The PDK used here is IHP SG13G2 with a modified .lib file: the timing, capacitance and power values were changed, while the .lef, .gds and wire RC files are unchanged. All results below are for the modified .lib, and differ from what the original PDK gives.

===== src/rtl/noc_traffic_engine.sv =====
// NoC traffic engine: per-port packet generators (random, fixed or round-robin
// destination) and per-port sinks that count deliveries and flag misroutes.
module noc_traffic_engine #(
    parameter int          NUM_PORTS = 13,
    parameter int          WIDTH     = 33,
    parameter int          DEST_W    = 4,
    parameter int          DEST_LSB  = 29,
    parameter int          SEQ_W     = 16,
    parameter int          GAP       = 0,
    parameter logic [15:0] SEED      = 16'hACE1
) (
    input  logic                          clk,
    input  logic                          reset,
    input  logic                          start,
    input  logic [1:0]                    mode,
    input  logic [DEST_W-1:0]             fixed_dest,
    input  logic                          excl_self,
    input  logic [SEQ_W-1:0]              num_pkts,
    output logic [NUM_PORTS*WIDTH-1:0]    tx_data,
    output logic [NUM_PORTS-1:0]          tx_valid,
    input  logic [NUM_PORTS-1:0]          tx_ready,
    input  logic [NUM_PORTS*WIDTH-1:0]    rx_data,
    input  logic [NUM_PORTS-1:0]          rx_valid,
    output logic [NUM_PORTS-1:0]          rx_ready,
    output logic [NUM_PORTS*SEQ_W-1:0]    tx_count,
    output logic [NUM_PORTS*SEQ_W-1:0]    rx_count,
    output logic [NUM_PORTS-1:0]          err,
    output logic [SEQ_W-1:0]              err_count,
    output logic                          all_done
);

    typedef enum logic [1:0] {IDLE, SEND, GAPWAIT, DONE} gen_state_e;

    localparam int PAD    = WIDTH - 2*DEST_W - SEQ_W;
    localparam int GAP_W  = (GAP > 1) ? $clog2(GAP) : 1;
    localparam int MISS_W = $clog2(NUM_PORTS + 1);
    localparam int SUM_W  = SEQ_W + MISS_W;
    localparam logic [SEQ_W-1:0] CNT_MAX = '1;

    function automatic logic [15:0] seed_of(input int i);
        return SEED ^ 16'(i + 1);
    endfunction

    // Fibonacci form of x^16 + x^14 + x^13 + x^11 + 1.
    function automatic logic [15:0] lfsr_step(input logic [15:0] s);
        return {s[14:0], s[15] ^ s[13] ^ s[12] ^ s[10]};
    endfunction

    function automatic logic [DEST_W-1:0] first_rr(input int i);
        return DEST_W'((i + 1) % NUM_PORTS);
    endfunction

    function automatic logic [DEST_W-1:0] wrap_inc(input logic [DEST_W-1:0] d);
        return (int'(d) == NUM_PORTS - 1) ? '0 : d + 1'b1;
    endfunction

    function automatic logic [SEQ_W-1:0] sat_inc(input logic [SEQ_W-1:0] c);
        return (c == CNT_MAX) ? c : c + 1'b1;
    endfunction

    function automatic logic [DEST_W-1:0] dest_of(
        input int                i,
        input logic [1:0]        m,
        input logic [DEST_W-1:0] fixed,
        input logic              excl,
        input logic [15:0]       lfsr,
        input logic [DEST_W-1:0] rr
    );
        logic [DEST_W-1:0] raw;
        case (m)
            2'd1:    raw = DEST_W'(int'(fixed) % NUM_PORTS);
            2'd2:    raw = rr;
            default: raw = DEST_W'(int'(lfsr[7:0]) % NUM_PORTS);
        endcase
        if (excl && int'(raw) == i) raw = DEST_W'((i + 1) % NUM_PORTS);
        return raw;
    endfunction

    gen_state_e         state_q   [NUM_PORTS], state_d   [NUM_PORTS];
    logic [SEQ_W-1:0]   seq_q     [NUM_PORTS], seq_d     [NUM_PORTS];
    logic [15:0]        lfsr_q    [NUM_PORTS], lfsr_d    [NUM_PORTS];
    logic [DEST_W-1:0]  rr_q      [NUM_PORTS], rr_d      [NUM_PORTS];
    logic [GAP_W-1:0]   gap_q     [NUM_PORTS], gap_d     [NUM_PORTS];
    logic [SEQ_W-1:0]   tx_cnt_q  [NUM_PORTS], tx_cnt_d  [NUM_PORTS];
    logic [SEQ_W-1:0]   rx_cnt_q  [NUM_PORTS], rx_cnt_d  [NUM_PORTS];
    logic [DEST_W-1:0]  dest      [NUM_PORTS];
    logic [NUM_PORTS-1:0] err_q, err_d;
    logic [SEQ_W-1:0]   err_count_q, err_count_d;
    logic               all_done_q, all_done_d;
    logic [1:0]         mode_q, mode_d;
    logic [DEST_W-1:0]  fixed_dest_q, fixed_dest_d;
    logic               excl_self_q, excl_self_d;
    logic [SEQ_W-1:0]   num_pkts_q, num_pkts_d;
    logic               launch, busy, all_fin;
    logic [SUM_W-1:0]   tx_sum, rx_sum;
    logic [MISS_W-1:0]  miss_cnt;
    logic [SEQ_W:0]     err_sum;
    logic               unused_rx;

    // A run only launches when no generator is mid-run; start is ignored otherwise.
    always_comb begin
        busy    = 1'b0;
        all_fin = 1'b1;
        tx_sum  = '0;
        rx_sum  = '0;
        for (int i = 0; i < NUM_PORTS; i++) begin
            busy    |= (state_q[i] == SEND) || (state_q[i] == GAPWAIT);
            all_fin &= (state_q[i] == DONE);
            tx_sum  += SUM_W'(tx_cnt_q[i]);
            rx_sum  += SUM_W'(rx_cnt_q[i]);
        end
        launch     = start && !busy;
        all_done_d = !launch && all_fin && (tx_sum == rx_sum);
    end

    always_comb begin
        tx_data  = '0;
        tx_valid = '0;
        tx_count = '0;
        rx_count = '0;
        for (int i = 0; i < NUM_PORTS; i++) begin
            dest[i]     = dest_of(i, mode_q, fixed_dest_q, excl_self_q, lfsr_q[i], rr_q[i]);
            tx_valid[i] = (state_q[i] == SEND);
            tx_data[i*WIDTH +: WIDTH] = tx_valid[i]
                ? (WIDTH'({dest[i], DEST_W'(i), seq_q[i]}) << PAD) : '0;
            tx_count[i*SEQ_W +: SEQ_W] = tx_cnt_q[i];
            rx_count[i*SEQ_W +: SEQ_W] = rx_cnt_q[i];
        end
    end

    // NOTE: every _d signal gets its hold value first, so no path through this
    // block can leave one unassigned and infer a latch.
    always_comb begin
        mode_d       = mode_q;
        fixed_dest_d = fixed_dest_q;
        excl_self_d  = excl_self_q;
        num_pkts_d   = num_pkts_q;
        if (launch) begin
            mode_d       = mode;
            fixed_dest_d = fixed_dest;
            excl_self_d  = excl_self;
            num_pkts_d   = num_pkts;
        end
        for (int i = 0; i < NUM_PORTS; i++) begin
            state_d[i]  = state_q[i];
            seq_d[i]    = seq_q[i];
            lfsr_d[i]   = lfsr_q[i];
            rr_d[i]     = rr_q[i];
            gap_d[i]    = gap_q[i];
            tx_cnt_d[i] = tx_cnt_q[i];
            if (launch) begin
                state_d[i]  = SEND;
                seq_d[i]    = '0;
                lfsr_d[i]   = seed_of(i);
                rr_d[i]     = first_rr(i);
                gap_d[i]    = '0;
                tx_cnt_d[i] = '0;
            end else begin
                case (state_q[i])
                    SEND: begin
                        if (tx_ready[i]) begin
                            seq_d[i]    = seq_q[i] + 1'b1;
                            lfsr_d[i]   = lfsr_step(lfsr_q[i]);
                            rr_d[i]     = wrap_inc(rr_q[i]);
                            tx_cnt_d[i] = sat_inc(tx_cnt_q[i]);
                            if (num_pkts_q != '0 && tx_cnt_d[i] == num_pkts_q) begin
                                state_d[i] = DONE;
                            end else if (GAP == 0) begin
                                state_d[i] = SEND;
                            end else begin
                                state_d[i] = GAPWAIT;
                                gap_d[i]   = GAP_W'(GAP - 1);
                            end
                        end
                    end
                    GAPWAIT: begin
                        if (gap_q[i] == '0) state_d[i] = SEND;
                        else                gap_d[i]   = gap_q[i] - 1'b1;
                    end
                    default: ;
                endcase
            end
        end
    end

    // Several sinks can misroute in the same cycle; all of them are added at once.
    always_comb begin
        miss_cnt = '0;
        err_d    = err_q;
        for (int i = 0; i < NUM_PORTS; i++) begin
            rx_cnt_d[i] = rx_cnt_q[i];
            if (launch) begin
                rx_cnt_d[i] = '0;
                err_d[i]    = 1'b0;
            end else if (rx_valid[i]) begin
                rx_cnt_d[i] = sat_inc(rx_cnt_q[i]);
                if (rx_data[i*WIDTH + DEST_LSB +: DEST_W] != DEST_W'(i)) begin
                    err_d[i] = 1'b1;
                    miss_cnt = miss_cnt + 1'b1;
                end
            end
        end
        err_sum     = {1'b0, err_count_q} + (SEQ_W + 1)'(miss_cnt);
        err_count_d = launch ? '0 : (err_sum[SEQ_W] ? CNT_MAX : err_sum[SEQ_W-1:0]);
    end

    // NOTE: the per-port arrays are plain flops, not RAM, so resetting every
    // entry (including reseeding the LFSRs) is intended.
    always_ff @(posedge clk) begin
        if (reset) begin
            for (int i = 0; i < NUM_PORTS; i++) begin
                state_q[i]  <= IDLE;
                seq_q[i]    <= '0;
                lfsr_q[i]   <= seed_of(i);
                rr_q[i]     <= first_rr(i);
                gap_q[i]    <= '0;
                tx_cnt_q[i] <= '0;
                rx_cnt_q[i] <= '0;
            end
            err_q        <= '0;
            err_count_q  <= '0;
            all_done_q   <= 1'b0;
            mode_q       <= '0;
            fixed_dest_q <= '0;
            excl_self_q  <= 1'b0;
            num_pkts_q   <= '0;
        end else begin
            state_q      <= state_d;
            seq_q        <= seq_d;
            lfsr_q       <= lfsr_d;
            rr_q         <= rr_d;
            gap_q        <= gap_d;
            tx_cnt_q     <= tx_cnt_d;
            rx_cnt_q     <= rx_cnt_d;
            err_q        <= err_d;
            err_count_q  <= err_count_d;
            all_done_q   <= all_done_d;
            mode_q       <= mode_d;
            fixed_dest_q <= fixed_dest_d;
            excl_self_q  <= excl_self_d;
            num_pkts_q   <= num_pkts_d;
        end
    end

    assign rx_ready  = {NUM_PORTS{~reset}};
    assign err       = err_q;
    assign err_count = err_count_q;
    assign all_done  = all_done_q;
    assign unused_rx = ^rx_data;

endmodule


===== config.mk =====
export PLATFORM = ihp-sg13g2
export DESIGN_NAME = noc_traffic_engine
export DESIGN_NICKNAME = d
export VERILOG_FILES = /design/src/rtl/noc_traffic_engine.sv
export SDC_FILE = /design/constraint.sdc
export NUM_CORES = 2
export LEC_CHECK = 0
export BUFFER_PORTS_ARGS = -buffer_cell sg13g2_buf_1
export CORE_AREA = 18 18 597 600
export CTS_CLUSTER_DIAMETER = 120
export DETAILED_ROUTE_END_ITERATION = 8
export DIE_AREA = 0 0 615 618
export LIB_FILES = /design/modified/sg13g2_stdcell_typ_1p20V_25C.lib
export PLACE_DENSITY_LB_ADDON = 0.2
export SETUP_SLACK_MARGIN = 0.4
export SLEW_MARGIN = 30
export SYNTH_ARGS = -nofsm -noshare
export SYNTH_HDL_FRONTEND = slang
export SYNTH_SLANG_ARGS = --single-unit

===== constraint.sdc =====
create_clock -name clk -period 9.9 [get_ports clk]
set_input_delay 1.98 -clock clk [delete_from_list [all_inputs] [get_ports clk]]
set_output_delay 1.98 -clock clk [all_outputs]
set_load 0.1 [all_outputs]

===== ihp-sg13g2_excerpts/config.mk =====
# Excerpt of ihp-sg13g2/config.mk
# The design's config.mk overrides what is set with ?=.
export DONT_USE_CELLS += \
sg13g2_lgcp_1 \
sg13g2_sighold \
sg13g2_slgcp_1 \
sg13g2_dfrbp_2
export MIN_ROUTING_LAYER    ?= Metal2
export MAX_ROUTING_LAYER    ?= Metal5

===== ihp-sg13g2_excerpts/tech.lef =====
# Excerpt of ihp-sg13g2/lef/sg13g2_tech.lef
LAYER Metal2
  TYPE ROUTING ;
  DIRECTION VERTICAL ;
  PITCH 0.48 ;
  WIDTH 0.20 ;
END Metal2
LAYER Metal3
  TYPE ROUTING ;
  DIRECTION HORIZONTAL ;
  PITCH 0.42 ;
  WIDTH 0.20 ;
END Metal3
LAYER Metal4
  TYPE ROUTING ;
  DIRECTION VERTICAL ;
  PITCH 0.48 ;
  WIDTH 0.20 ;
END Metal4
LAYER Metal5
  TYPE ROUTING ;
  DIRECTION HORIZONTAL ;
  PITCH 0.42 ;
  WIDTH 0.20 ;
END Metal5
# Excerpt of ihp-sg13g2/lef/sg13g2_stdcell.lef
SITE CoreSite
  CLASS CORE ;
  SIZE 0.48 BY 3.78 ;
END CoreSite

===== ihp-sg13g2_excerpts/setRC.tcl =====
# Excerpt of ihp-sg13g2/setRC.tcl
# kohm/um and pF/um, for estimates until the routed wires are extracted.
set_layer_rc -layer Metal2 -resistance 2.53519E-03 -capacitance 1.69121E-04
set_layer_rc -layer Metal3 -resistance 1.54329E-03 -capacitance 1.82832E-04
set_layer_rc -layer Metal4 -resistance 6.31424E-04 -capacitance 1.66454E-04
set_layer_rc -layer Metal5 -resistance 6.84051E-04 -capacitance 8.57431E-05
set_wire_rc -signal -resistance 2.07259E-03 -capacitance 1.73072E-04
set_wire_rc -clock -resistance 2.48603E-03 -capacitance 1.44812E-04

===== ihp-sg13g2_excerpts/modified/cells.lib =====
/* modified .lib: these are not the original PDK's values */
/* An excerpt, not the whole library; the values are the modified ones that the flow read. It holds,
   for a selection of cell families, the type with the most instances after synthesis. It also
   covers part of the worst setup path after layout. Some of that path's arcs have their delay
   table, with only the index points near the path's slews and loads. Of an arc's conditions, only
   those that set its delay on the path are kept. Further tables are examples, with their first few
   index points only. Other cells, attributes and tables are omitted. */
/* /design/modified/sg13g2_stdcell_typ_1p20V_25C.lib (modified) */
library (sg13g2_stdcell_typ_1p20V_25C) {
  delay_model : table_lookup;
  capacitive_load_unit (1,pf);
  leakage_power_unit : "1pW";
  time_unit : "1ns";
  voltage_unit : "1V";
  nom_voltage : 1.2;
  power_lut_template (POWER_7x7ds1) {
    variable_1 : input_transition_time;
    variable_2 : total_output_net_capacitance;
  }
  lu_table_template (TIMING_DELAY_7x7ds1) {
    variable_1 : input_net_transition;
    variable_2 : total_output_net_capacitance;
  }
  power_lut_template (passive_POWER_7x1ds1) {
    variable_1 : input_transition_time;
  }
  cell (sg13g2_a21oi_1) {
    area : 9.072;
    cell_leakage_power : 73.2653;
    pin (Y) {
      direction : "output";
      function : "!((A1*A2)+B1)";
      max_capacitance : 0.3;
    }
    pin (A1) {
      direction : "input";
      capacitance : 0.00280295;
    }
    pin (A2) {
      direction : "input";
      capacitance : 0.00283603;
    }
    pin (B1) {
      direction : "input";
      capacitance : 0.00267681;
    }
  }
  cell (sg13g2_a22oi_1) {
    area : 10.8486;
    pin (Y) {
      direction : "output";
      function : "!((A1*A2)+(B1*B2))";
      max_capacitance : 0.3;
      timing () {
        related_pin : "A1";
        timing_sense : negative_unate;
        timing_type : combinational;
        when : "(A2 * B1)";
        cell_fall (TIMING_DELAY_7x7ds1) {
          index_1 ("0.0966, 0.174, 0.3294");
          index_2 ("0.001, 0.0234");
          values ( \
            "0.113368, 0.270746", \
            "0.143735, 0.326487", \
            "0.186494, 0.415437" \
          );
        }
      }
    }
    pin (A1) {
      direction : "input";
      capacitance : 0.00288636;
    }
    pin (A2) {
      direction : "input";
      capacitance : 0.00287899;
    }
    pin (B1) {
      direction : "input";
      capacitance : 0.00282522;
    }
    pin (B2) {
      direction : "input";
      capacitance : 0.00280431;
    }
  }
  cell (sg13g2_and2_1) {
    area : 9.072;
    cell_leakage_power : 85.3182;
    pin (X) {
      direction : "output";
      function : "(A*B)";
      max_capacitance : 0.3;
      timing () {
        related_pin : "B";
        timing_sense : positive_unate;
        timing_type : combinational;
        cell_rise (TIMING_DELAY_7x7ds1) {
          index_1 ("0.174, 0.3294");
          index_2 ("0.001, 0.0234");
          values ( \
            "0.143746, 0.226617", \
            "0.179319, 0.265143" \
          );
        }
      }
    }
    pin (A) {
      direction : "input";
      capacitance : 0.00274596;
    }
    pin (B) {
      direction : "input";
      capacitance : 0.00273901;
    }
  }
  cell (sg13g2_buf_1) {
    area : 7.2576;
    cell_leakage_power : 68.3965;
    pin (X) {
      direction : "output";
      function : "A";
      max_capacitance : 0.3;
      timing () {
        related_pin : "A";
        timing_sense : positive_unate;
        timing_type : combinational;
        cell_fall (TIMING_DELAY_7x7ds1) {
          index_1 ("0.0966, 0.174, 0.3294");
          index_2 ("0.039, 0.0648, 0.108");
          values ( \
            "0.168231, 0.222799, 0.313989", \
            "0.188596, 0.243309, 0.334463", \
            "0.218074, 0.272849, 0.364032" \
          );
        }
      }
      internal_power () {
        related_pin : "A";
        rise_power (POWER_7x7ds1) {
          index_1 ("0.0186, 0.0966, 0.174");
          index_2 ("0.001, 0.0234, 0.039");
          values ( \
            "0.00497155, 0.00532825, 0.00531908", \
            "0.00473545, 0.00502783, 0.00509464", \
            "0.0047685, 0.00498299, 0.00499049" \
          );
        }
      }
    }
    pin (A) {
      direction : "input";
      capacitance : 0.00217285;
    }
  }
  cell (sg13g2_dfrbpq_1) {
    area : 48.9888;
    cell_leakage_power : 306.31;
    pin (Q) {
      direction : "output";
      function : "IQ";
      max_capacitance : 0.3;
      timing () {
        related_pin : "CLK";
        timing_sense : non_unate;
        timing_type : rising_edge;
        cell_rise (TIMING_DELAY_7x7ds1) {
          index_1 ("0.0186, 0.0966, 0.174");
          index_2 ("0.001, 0.0234");
          values ( \
            "0.135991, 0.192754", \
            "0.168678, 0.225941", \
            "0.19101, 0.248168" \
          );
        }
      }
    }
    pin (CLK) {
      direction : "input";
      capacitance : 0.00254811;
      internal_power () {
        rise_power (passive_POWER_7x1ds1) {
          index_1 ("0.0186, 0.0966, 0.174");
          values ( \
            "0.0144713, 0.0139653, 0.0139998" \
          );
        }
      }
    }
    pin (D) {
      direction : "input";
      capacitance : 0.00130605;
    }
    pin (RESET_B) {
      direction : "input";
      capacitance : 0.00467973;
    }
    ff (IQ,IQN) {
      clear : "RESET_B'";
      clocked_on : "CLK";
      next_state : "D";
    }
  }
  cell (sg13g2_inv_1) {
    area : 5.4432;
    cell_leakage_power : 37.1719;
    pin (Y) {
      direction : "output";
      function : "!(A)";
      max_capacitance : 0.3;
      timing () {
        related_pin : "A";
        timing_sense : negative_unate;
        timing_type : combinational;
        cell_fall (TIMING_DELAY_7x7ds1) {
          index_1 ("0.0186, 0.0966, 0.174, 0.3294, 0.6408");
          index_2 ("0.001, 0.0234");
          values ( \
            "0.0264455, 0.0959571", \
            "0.05278, 0.156741", \
            "0.067041, 0.20202", \
            "0.0850776, 0.269777", \
            "0.109813, 0.369862" \
          );
        }
      }
    }
    pin (A) {
      direction : "input";
      capacitance : 0.00203589;
    }
  }
  cell (sg13g2_mux2_1) {
    area : 18.144;
    cell_leakage_power : 120.706;
    pin (X) {
      direction : "output";
      function : "(!S*A0)+(S*A1)";
      max_capacitance : 0.3;
      timing () {
        related_pin : "A0";
        timing_sense : positive_unate;
        timing_type : combinational;
        cell_rise (TIMING_DELAY_7x7ds1) {
          index_1 ("0.0186, 0.0966, 0.174");
          index_2 ("0.001, 0.0234");
          values ( \
            "0.0738744, 0.139909", \
            "0.107082, 0.173428", \
            "0.12968, 0.196861" \
          );
        }
      }
    }
    pin (A0) {
      direction : "input";
      capacitance : 0.00294738;
    }
    pin (A1) {
      direction : "input";
      capacitance : 0.00305769;
    }
    pin (S) {
      direction : "input";
      capacitance : 0.00535333;
    }
  }
  cell (sg13g2_nand2_1) {
    area : 7.2576;
    cell_leakage_power : 42.2477;
    pin (Y) {
      direction : "output";
      function : "!(A*B)";
      max_capacitance : 0.3;
    }
    pin (A) {
      direction : "input";
      capacitance : 0.00253962;
    }
    pin (B) {
      direction : "input";
      capacitance : 0.00262075;
    }
  }
  cell (sg13g2_nand3_1) {
    area : 9.072;
    pin (Y) {
      direction : "output";
      function : "!(A*B*C)";
      max_capacitance : 0.3;
      timing () {
        related_pin : "C";
        timing_sense : negative_unate;
        timing_type : combinational;
        cell_fall (TIMING_DELAY_7x7ds1) {
          index_1 ("0.0186, 0.0966");
          index_2 ("0.001, 0.0234");
          values ( \
            "0.0857267, 0.28877", \
            "0.124339, 0.335645" \
          );
        }
      }
    }
    pin (A) {
      direction : "input";
      capacitance : 0.0025342;
    }
    pin (B) {
      direction : "input";
      capacitance : 0.00264835;
    }
    pin (C) {
      direction : "input";
      capacitance : 0.00262167;
    }
  }
  cell (sg13g2_nor2_1) {
    area : 7.2576;
    cell_leakage_power : 43.1202;
    pin (Y) {
      direction : "output";
      function : "!(A+B)";
      max_capacitance : 0.3;
    }
    pin (A) {
      direction : "input";
      capacitance : 0.00252376;
    }
    pin (B) {
      direction : "input";
      capacitance : 0.00242282;
    }
  }
  cell (sg13g2_nor2_2) {
    area : 10.8864;
    pin (Y) {
      direction : "output";
      function : "!(A+B)";
      max_capacitance : 0.3;
      timing () {
        related_pin : "B";
        timing_sense : negative_unate;
        timing_type : combinational;
        cell_rise (TIMING_DELAY_7x7ds1) {
          index_1 ("0.0966, 0.174, 0.3294");
          index_2 ("0.0234, 0.039");
          values ( \
            "0.143901, 0.194319", \
            "0.174542, 0.229419", \
            "0.221397, 0.288022" \
          );
        }
      }
    }
    pin (A) {
      direction : "input";
      capacitance : 0.00481676;
    }
    pin (B) {
      direction : "input";
      capacitance : 0.00465159;
    }
  }
  cell (sg13g2_o21ai_1) {
    area : 9.072;
    cell_leakage_power : 120.308;
    pin (Y) {
      direction : "output";
      function : "!((A1+A2)*B1)";
      max_capacitance : 0.3;
      timing () {
        related_pin : "A1";
        timing_sense : negative_unate;
        timing_type : combinational;
        cell_fall (TIMING_DELAY_7x7ds1) {
          index_1 ("0.174, 0.3294");
          index_2 ("0.001, 0.0234, 0.039");
          values ( \
            "0.0710099, 0.162975, 0.216502", \
            "0.0880613, 0.201094, 0.260661" \
          );
        }
      }
    }
    pin (A1) {
      direction : "input";
      capacitance : 0.00340527;
    }
    pin (A2) {
      direction : "input";
      capacitance : 0.00337401;
    }
    pin (B1) {
      direction : "input";
      capacitance : 0.00324173;
    }
  }
  cell (sg13g2_or2_1) {
    area : 9.072;
    cell_leakage_power : 96.5118;
    pin (X) {
      direction : "output";
      function : "(A+B)";
      max_capacitance : 0.3;
      timing () {
        related_pin : "A";
        timing_sense : positive_unate;
        timing_type : combinational;
        cell_rise (TIMING_DELAY_7x7ds1) {
          index_1 ("0.0186, 0.0966");
          index_2 ("0.001, 0.0234, 0.039");
          values ( \
            "0.0749677, 0.162714, 0.220479", \
            "0.124395, 0.212837, 0.270674" \
          );
        }
      }
    }
    pin (A) {
      direction : "input";
      capacitance : 0.00251812;
    }
    pin (B) {
      direction : "input";
      capacitance : 0.00234306;
    }
  }
  cell (sg13g2_tiehi) {
    area : 7.2576;
    cell_leakage_power : 33.6783;
    pin (L_HI) {
      direction : "output";
      function : "1";
    }
  }
  cell (sg13g2_xnor2_1) {
    area : 14.5152;
    cell_leakage_power : 202.558;
    pin (Y) {
      direction : "output";
      function : "!(A^B)";
      max_capacitance : 0.3;
      timing () {
        related_pin : "A";
        timing_sense : positive_unate;
        timing_type : combinational;
        when : "B";
        cell_fall (TIMING_DELAY_7x7ds1) {
          index_1 ("0.0966, 0.174, 0.3294");
          index_2 ("0.001, 0.0234");
          values ( \
            "0.13235, 0.252581", \
            "0.161416, 0.282239", \
            "0.20316, 0.325329" \
          );
        }
      }
      internal_power () {
        related_pin : "B";
        rise_power (POWER_7x7ds1) {
          index_1 ("0.0186, 0.0966, 0.174");
          index_2 ("0.001, 0.0234");
          values ( \
            "0.00763647, 0.00760474", \
            "0.00731277, 0.00746412", \
            "0.00731813, 0.0074775" \
          );
        }
      }
    }
    pin (A) {
      direction : "input";
      capacitance : 0.00421634;
    }
    pin (B) {
      direction : "input";
      capacitance : 0.00381623;
    }
  }
}

# results with the modified .lib
Word-level counts from Yosys, hierarchy flattened
Index checks and enable logic that the tools add are counted.
{"block": "totals", "wordCells": 808, "regBits": 976, "inputBits": 481, "ram_bits": 0, "out_inout_bits": 901, "rom_bits": 0, "n_memories": 0, "latchBits": 0}
{"block": "classes", "reduce_logical": 139, "bitwise_logic": 77, "n_mux": 183, "n_addsub": 102, "shifts": 0, "n_lt_le_gt_ge": 0, "div": 14, "eq_ne": 170, "mul": 0}
{"operator": "$add A16 B1 Y16 const B", "n": 39}
{"operator": "$mux W33", "n": 13}
{"operator": "$eq A16 B16 Y1 const B", "n": 26}
{"operator": "$mod A9 B5 Y32 const B", "n": 13}
{"operator": "$add A20 B16 Y20", "n": 16}
{"operator": "$mux W4", "n": 62}
{"operator": "$mux W16", "n": 14}
{"operator": "$eq A16 B16 Y1", "n": 13}
{"operator": "$pmux W4 S2", "n": 13}
{"operator": "$add A4 B1 Y4 const B", "n": 25}
{"operator": "$mux W2", "n": 39}
{"operator": "$reduce_and A2 Y1", "n": 39}
{"operator": "$reduce_and A3 Y1", "n": 26}
{"operator": "$eq A4 B3 Y1 const B", "n": 16}
{"operator": "$eq A2 B2 Y1 const B", "n": 27}
{"operator": "$pmux W2 S2", "n": 13}
{"operator": "$add A19 B16 Y20", "n": 2}
{"operator": "$ne A3 B1 Y1 const B", "n": 13}
{"operator": "$ne A3 B3 Y1 const B", "n": 13}
{"operator": "$reduce_bool A3 Y1", "n": 13}
{"operator": "$xor A1 B1 Y1", "n": 39}
{"operator": "$add A18 B16 Y19", "n": 2}
{"operator": "$add A17 B16 Y18", "n": 2}
{"operator": "$add A16 B16 Y17", "n": 2}
{"operator": "25 further kinds", "n": 205}

Longest topological paths before layout
{"block": "logic_depth", "depth_word": 67, "ltp_mapped": 31, "mapped_depth_nobuf": 20}

Least setup slack after synthesis
No wires, ideal clock.
{"block": "synth_path", "kind": "flip-flop to output port", "startpoint": "register lfsr_q[182] in the netlist's numbering", "endpoint": "output port tx_data[62]", "arrival_time_ns": 3.617, "path_buffers": 5, "required_time_ns": 7.920, "path_slack_ns": 4.303, "stages_incl_launch_ff": 22, "cell_sequence": "dfrbpq_1 -> buf_1 -> nor2b_1 -> buf_1 -> a21oi_1 -> o21ai_1 -> a21oi_1 -> a21o_1 -> buf_1 -> nand2_1 -> buf_1 -> nand2_1 -> or2_1 -> buf_1 -> o21ai_1 -> nand2b_1 -> nand4_1 -> nor2_1 -> a21oi_1 -> a221oi_1 -> and3_1 -> a221oi_1"}
{"block": "synth_via", "elab_chain_cells": 6}
{"element": "start, declared", "line": "81", "rtl": "logic [15:0] lfsr_q [NUM_PORTS], lfsr_d [NUM_PORTS];"}
{"element": "start signal, assigned by index", "line": "214", "rtl": "lfsr_q[i] <= seed_of(i);"}
{"element": "start signal, assigned", "line": "230", "rtl": "lfsr_q <= lfsr_d;"}
{"element": "$mod A9 B5 Y32 (*)", "line": "73", "rtl": "default: raw = DEST_W'(int'(lfsr[7:0]) % NUM_PORTS);"}
{"element": "$pmux W4 S2 (*)", "line": "70", "rtl": "case (m)"}
{"element": "$eq A4 B2 Y1", "line": "75", "rtl": "if (excl && int'(raw) == i) raw = DEST_W'((i + 1) % NUM_PORTS);"}
{"element": "$logic_and A1 B1 Y1", "line": "75"}
{"element": "$mux W4 (*)", "line": "75"}
{"element": "$mux W33 (*)", "line": "125", "rtl": "? (WIDTH'({dest[i], DEST_W'(i), seq_q[i]}) << PAD) : '0;"}
{"element": "end, declared", "line": "19", "rtl": "output logic [NUM_PORTS*WIDTH-1:0] tx_data,"}
Mark *: on every way between the ends. The rest lies on a longest branch, timed or not.

Worst setup path in the final report
{"block": "layout_path", "startpoint": "input port rx_valid[5]", "endpoint": "register err_count_q[9] (netlist: err_count[9])"}
{"block": "layout_via", "elab_chain_cells": 32}
{"element": "start, declared", "line": "23", "rtl": "input logic [NUM_PORTS-1:0] rx_valid,"}
{"element": "$mux W4 (*)", "line": "195", "rtl": "end else if (rx_valid[i]) begin"}
{"element": "$mux W4 (*)", "line": "192", "rtl": "if (launch) begin"}
{"element": "$add A4 B1 Y4", "line": "199", "rtl": "miss_cnt = miss_cnt + 1'b1;"}
{"element": "$mux W4", "line": "197", "rtl": "if (rx_data[i*WIDTH + DEST_LSB +: DEST_W] != DEST_W'(i)) begin"}
{"element": "$mux W4", "line": "195"}
{"element": "$mux W4 (*)", "line": "192"}
{"element": "$add A4 B1 Y4", "line": "199"}
{"element": "$mux W4", "line": "197"}
{"element": "[... 16 more ...]"}
{"element": "$mux W4", "line": "195"}
{"element": "$mux W4 (*)", "line": "192"}
{"element": "$add A4 B1 Y4", "line": "199"}
{"element": "$mux W4", "line": "197"}
{"element": "$mux W4", "line": "195"}
{"element": "$mux W4 (*)", "line": "192"}
{"element": "$add A16 B4 Y17 (*)", "line": "203", "rtl": "err_sum = {1'b0, err_count_q} + (SEQ_W + 1)'(miss_cnt);"}
{"element": "$mux W16 (*)", "line": "204", "rtl": "err_count_d = launch ? '0 : (err_sum[SEQ_W] ? CNT_MAX : err_sum[SEQ_W-1:0]);"}
{"element": "end signal, assigned", "line": "236", "rtl": "err_count_q <= err_count_d;"}
{"element": "end, declared", "line": "88", "rtl": "logic [SEQ_W-1:0] err_count_q, err_count_d;"}
Marked as above.
A chain may end at the register's enable or synchronous reset.

Cells and area after synthesis, for the excerpt's cell types
{"lib_cell": "buf_1", "n": 1705, "total_area_um2": 12374.2}
{"lib_cell": "nor2_1", "n": 1487, "total_area_um2": 10792.1}
{"lib_cell": "nand2_1", "n": 1377, "total_area_um2": 9993.7}
{"lib_cell": "xnor2_1", "n": 1034, "total_area_um2": 15008.7}
{"lib_cell": "a21oi_1", "n": 1008, "total_area_um2": 9144.6}
{"lib_cell": "dfrbpq_1", "n": 963, "total_area_um2": 47176.2}
{"lib_cell": "o21ai_1", "n": 945, "total_area_um2": 8573.0}
{"lib_cell": "nand3_1", "n": 531, "total_area_um2": 4817.2}
{"lib_cell": "inv_1", "n": 422, "total_area_um2": 2297.0}
{"lib_cell": "and2_1", "n": 370, "total_area_um2": 3356.6}
{"lib_cell": "a22oi_1", "n": 278, "total_area_um2": 3015.9}
{"lib_cell": "or2_1", "n": 120, "total_area_um2": 1088.6}
{"lib_cell": "mux2_1", "n": 60, "total_area_um2": 1088.6}
{"lib_cell": "nor2_2", "n": 2, "total_area_um2": 21.8}
{"lib_cell": "tiehi", "n": 1, "total_area_um2": 7.3}
{"lib_cell": "other types (26)", "n": 2052, "total_area_um2": 24505.3}
{"lib_cell": "all cells", "n": 12355, "total_area_um2": 153260.9}

Worst setup path after layout, arc by arc
Loads are pin plus wire capacitance. Wire resistance can move a delay away from a plain table lookup.
{"block": "layout_path_start", "kind": "input port to flip-flop", "input_arrival_ns": 1.9800}
{"lib_cell": "buf_1", "arc": "A to X", "edges": "rise to rise", "input_wire_delay_ns": 0.0001, "in_slew_ns": 0.0001, "fanout": 3, "load_pF": 0.0110, "arc_delay_ns": 0.0674}
{"lib_cell": "inv_1", "arc": "A to Y", "edges": "rise to fall", "input_wire_delay_ns": 0.0001, "in_slew_ns": 0.0498, "fanout": 2, "load_pF": 0.0224, "arc_delay_ns": 0.1160}
{"lib_cell": "a21o_1", "arc": "B1 to X", "edges": "fall to fall", "input_wire_delay_ns": 0.0008, "in_slew_ns": 0.1072, "fanout": 6, "load_pF": 0.0282, "arc_delay_ns": 0.3008}
{"lib_cell": "nand2_1", "arc": "B to Y", "edges": "fall to rise", "input_wire_delay_ns": 0.0004, "in_slew_ns": 0.1476, "fanout": 4, "load_pF": 0.0174, "arc_delay_ns": 0.1960}
{"lib_cell": "a22oi_1", "arc": "A1 to Y", "edges": "rise to fall", "input_wire_delay_ns": 0.0003, "in_slew_ns": 0.1566, "fanout": 2, "load_pF": 0.0105, "arc_delay_ns": 0.2122}
{"lib_cell": "a22oi_1", "arc": "B1 to Y", "edges": "fall to rise", "input_wire_delay_ns": 0.0002, "in_slew_ns": 0.1535, "fanout": 1, "load_pF": 0.0068, "arc_delay_ns": 0.2104}
{"lib_cell": "nand4_1", "arc": "D to Y", "edges": "rise to fall", "input_wire_delay_ns": 0.0001, "in_slew_ns": 0.1668, "fanout": 1, "load_pF": 0.0040, "arc_delay_ns": 0.2250}
{"lib_cell": "a21oi_1", "arc": "A2 to Y", "edges": "fall to rise", "input_wire_delay_ns": 0.0000, "in_slew_ns": 0.1558, "fanout": 8, "load_pF": 0.0386, "arc_delay_ns": 0.4905}
{"lib_cell": "inv_1", "arc": "A to Y", "edges": "rise to fall", "input_wire_delay_ns": 0.0006, "in_slew_ns": 0.5024, "fanout": 3, "load_pF": 0.0134, "arc_delay_ns": 0.2243}
{"lib_cell": "xnor2_1", "arc": "A to Y", "edges": "fall to fall", "input_wire_delay_ns": 0.0001, "in_slew_ns": 0.1778, "fanout": 1, "load_pF": 0.0049, "arc_delay_ns": 0.1836}
{"lib_cell": "xnor2_1", "arc": "B to Y", "edges": "fall to fall", "input_wire_delay_ns": 0.0000, "in_slew_ns": 0.0777, "fanout": 5, "load_pF": 0.0181, "arc_delay_ns": 0.2075}
{"lib_cell": "a221oi_1", "arc": "A2 to Y", "edges": "fall to rise", "input_wire_delay_ns": 0.0002, "in_slew_ns": 0.1574, "fanout": 2, "load_pF": 0.0096, "arc_delay_ns": 0.3620}
{"lib_cell": "o21ai_1", "arc": "A1 to Y", "edges": "rise to fall", "input_wire_delay_ns": 0.0001, "in_slew_ns": 0.2758, "fanout": 2, "load_pF": 0.0079, "arc_delay_ns": 0.1148}
{"lib_cell": "a221oi_1", "arc": "B2 to Y", "edges": "fall to rise", "input_wire_delay_ns": 0.0001, "in_slew_ns": 0.0728, "fanout": 2, "load_pF": 0.0123, "arc_delay_ns": 0.3405}
{"lib_cell": "a21oi_2", "arc": "A1 to Y", "edges": "rise to fall", "input_wire_delay_ns": 0.0001, "in_slew_ns": 0.3302, "fanout": 3, "load_pF": 0.0146, "arc_delay_ns": 0.2289}
{"lib_cell": "nor4_2", "arc": "D to Y", "edges": "fall to rise", "input_wire_delay_ns": 0.0002, "in_slew_ns": 0.1599, "fanout": 3, "load_pF": 0.0122, "arc_delay_ns": 0.1847}
{"lib_cell": "and2_1", "arc": "B to X", "edges": "rise to rise", "input_wire_delay_ns": 0.0001, "in_slew_ns": 0.1847, "fanout": 3, "load_pF": 0.0123, "arc_delay_ns": 0.1881}
{"lib_cell": "nand3_1", "arc": "C to Y", "edges": "rise to fall", "input_wire_delay_ns": 0.0001, "in_slew_ns": 0.0744, "fanout": 4, "load_pF": 0.0186, "arc_delay_ns": 0.2772}
{"lib_cell": "nor2_2", "arc": "B to Y", "edges": "fall to rise", "input_wire_delay_ns": 0.0003, "in_slew_ns": 0.2623, "fanout": 5, "load_pF": 0.0243, "arc_delay_ns": 0.2048}
{"lib_cell": "nand2_2", "arc": "A to Y", "edges": "rise to fall", "input_wire_delay_ns": 0.0002, "in_slew_ns": 0.1672, "fanout": 3, "load_pF": 0.0116, "arc_delay_ns": 0.1387}
{"lib_cell": "buf_1", "arc": "A to X", "edges": "fall to fall", "input_wire_delay_ns": 0.0001, "in_slew_ns": 0.1019, "fanout": 8, "load_pF": 0.0394, "arc_delay_ns": 0.1702}
{"lib_cell": "a21oi_1", "arc": "A2 to Y", "edges": "fall to rise", "input_wire_delay_ns": 0.0001, "in_slew_ns": 0.1209, "fanout": 1, "load_pF": 0.0056, "arc_delay_ns": 0.1745}
{"block": "layout_path_end", "arrival_time_ns": 6.8021, "required_time_ns": 10.1820, "path_slack_ns": 3.3799}

# results with the modified .lib
==> results.json <==
{
  "status": "finished with violations",
  "violations": "max-fanout violations",
  "avgViaCountPerCell": 6.304,
  "wl_per_cell_um": 33.12,
  "total_power_mw": 15.60,
  "cts_root_buffer": "buf_16",
  "rows": 153,
  "min_path_type": "reg2reg",
  "start_kind": "primary input",
  "dr.pass1.iters": 5,
  "grt_max_degree": 17,
  "clk_pin_slew_ps": 20,
  "routed_wl_um": 439900,
  "clock.fmax_mhz": 153.4,
  "hp-start": "err[6]",
  "layout_common_cells": "1614 x buf_1, 1487 x nor2_1, 1377 x nand2_1",
  "antenna_found_initial": 6,
  "crit_required_ps": 10180,
  "min_period_over_period_pct": 65.86,
  "worst_slew_pin_slew_ps": 966.2,
  "drt-initial-drc-count": 6481,
  "grt_pass1_wl_um": 623400,
  "htree_num_levels": 5,
  "cts_tree": "done",
  "via_count": 83721,
  "vdd_drop_max_mv": 7.751,
  "synth_area_leader_cell": "dfrbpq_1",
  "whs_ps": 300.8,
  "dieArea_mm2": 0.3801,
  "fin_crit_ps": 6520,
  "layout-drive-gt1-share_pct": 1.860,
  "synthFlopType": "dfrbpq_1",
  "worstPathArrival_ps": 6800,
  "power_switching_mw": 4.678,
  "nets": 13748,
  "drcViolationCount": 0,
  "final_common_cell": "buf_1",
  "finalHoldViolations": 0,
  "synth_top_cell_area_share_pct": 30.78,
  "drv_cap": 0,
  "switching_share_pct": 29.98,
  "cts.sinks": 963,
  "synthDistinctLibCells": 41,
  "totalNegativeSetupSlack_ps": 0,
  "postLayoutCoreUtil_pct": 49.45,
  "r2r_cells": 20,
  "holdPathEnd": "err[6]",
  "combPwrFrac_pct": 29.2,
  "slew_violations": 0,
  "min_path_cells": 2,
  "die-height_um": 618,
  "hold_buffers": 0,
  "slew_headroom_pct": 61.47,
  "portBuffers": 857,
  "power.leakage_nw": 6667,
  "gr-total-overflow": 0,
  "r2r_end": "all_done",
  "syn_avg_cell_area_um2": 12.41,
  "internal-power_mw": 10.92,
  "clk_latency_ps": 420,
  "gp_congestion": 0.6441,
  "syn_area_mm2": 0.1533,
  "die_width_um": 615,
  "path_max_fanout": 8,
  "cts_resized": 0,
  "yosysSeqAreaShare_pct": 30.78,
  "rsz0062_at_grt": "no",
  "postCtsSetupBuffers": 0,
  "num_tap_cells": 0,
  "ff2ff_setup_slack_ps": 3900,
  "end_kind": "register",
  "clock_power_share_pct": 23.1,
  "dp_hpwl_um": 368100,
  "setup_viol": 0,
  "initial_core_util_pct": 45.82,
  "p_per_area_mw_per_mm2": 94.32,
  "ios": 1382,
  "area_delta_synth_final_pct": 7.918,
  "fin_skew_ps": 31.96,
  "cts_buffers": 172,
  "core_area_mm2": 0.3345,
  "clockBufferDepth": 4,
  "ant_nets": 0,
  "ys_warn_count": 1,
  "grt_usage_pct": 14.29,
  "r2r_start": "rx_count[3]",
  "share_seq_of_total_power_pct": 47.7,
  "critical_path_class": "in2reg",
  "synth_area_leaders": "dfrbpq_1 31%, xnor2_1 9.8%, buf_1 8.1%, nor2_1 7.0%, nand2_1 6.5%",
  "ys_ff_latch": 963,
  "instances_no_fill": 13280,
  "drv_fanout": 1,
  "synthCells": 12355,
  "placed_cells": 13093,
  "grt_pass1_vias": 78766
}
-- kinds of logic (layout without fill, tap and decap cells) --
logic type | count (synthesis) | count (layout) | synth area share (%)
AND/OR/NAND/NOR | 4957 | 4957 | 26.98
AO/OA/AOI/OAI | 2574 | 2574 | 16.58
buffers and inverters | 2413 | 2228 | 11.82
XOR/XNOR | 1386 | 1386 | 13.13
flip-flops | 963 | 963 | 30.78
multiplexers | 60 | 60 | 0.7103
other | 2 | 1112 | 0.009471
-- registers in the layout, summed over array words and instances (netlist names), 13 cells and up --
signal and flops:
err 13, err_count 16, lfsr_q 208, num_pkts_q 16
rr_q 52, rx_count 208, seq_q 208, state_q 26
tx_count 208
-- final cells by class --
cell class | instances | area [µm²]
antenna | 2 | 10.89
clock buffer | 182 | 8089
clock inverter | 3 | 43.55
fill | 20236 | 169100
inverter | 426 | 2326
multi-input combinational | 8977 | 87970
sequential | 963 | 47180
tie | 1110 | 8056
timing repair buffer | 1617 | 11740
-- metal layers --
metal / track usage, % / vias up / wire length [µm]
Metal4: 1.073 / 104 / 27820
Metal2: 30.85 / 38647 / 193400
Metal1: - / 41491 / -
Metal3: 25.59 / 3479 / 216700
Metal5: 0.1163 / - / 1939
-- power groups by stage --
stage	clock network (mW)	logic, mW	registers [mW]
global route	3.76	4.98	7.47
detailed placement	0	4.50	7.49
global placement	0	4.40	7.48
CTS	3.60	4.52	7.44
finish	3.60	4.56	7.44
floorplan	0	3.30	7.55
-- critical path: stages --
cell and delay [ps]:
buf_1 70, inv_1 120, a21o_1 300, nand2_1 200, a22oi_1 210, a22oi_1 210, nand4_1 220, a21oi_1 490
inv_1 220, xnor2_1 180, xnor2_1 210, a221oi_1 360, o21ai_1 110, a221oi_1 340, a21oi_2 230, nor4_2 180
and2_1 190, nand3_1 280, nor2_2 200, nand2_2 140, buf_1 170, a21oi_1 170
-- worst max-delay path by stage --
stage | cells past startpoint | slack (ps) | from | endpoint
after floorplan | 21 | 4300 | lfsr_q[182] | tx_data[62]
after global placement | 22 | 3260 | rx_valid[5] | err_count[9]
after detailed placement | 22 | 3170 | rx_valid[5] | err_count[9]
after CTS | 19 | 3490 | lfsr_q[183] | tx_data[63]
after global routing | 20 | 2930 | lfsr_q[54] | tx_data[326]
final | 22 | 3380 | rx_valid[5] | err_count[9]
-- stage by stage --
step	instance area, µm²	worst slack [ps]
global placement	157300	3259
detailed placement	157300	3166
floorplan	161300	4303
finish	165400	3380
global route	165400	2929
CTS	165400	3488
-- Yosys cell counts (2+ instances only) --
library cell	n
buf_1	1705
nor2_1	1487
nand2_1	1377
xnor2_1	1034
a21oi_1	1008
dfrbpq_1	963
o21ai_1	945
nand3_1	531
inv_1	422
and2_1	370
xor2_1	352
nor3_1	338
a22oi_1	278
buf_2	181
a21o_1	170
nand2b_1	165
a221oi_1	152
or2_1	120
nand4_1	117
nor2b_1	101
and3_1	84
buf_4	72
nor4_1	71
and4_1	70
mux2_1	60
or3_1	40
nand3b_1	32
buf_8	27
a21oi_2	20
or4_1	20
nand2_2	18
nor4_2	7
nor3_2	5
inv_2	4
buf_16	2
nor2_2	2
Note: power is estimated with default switching activity, not from simulation.
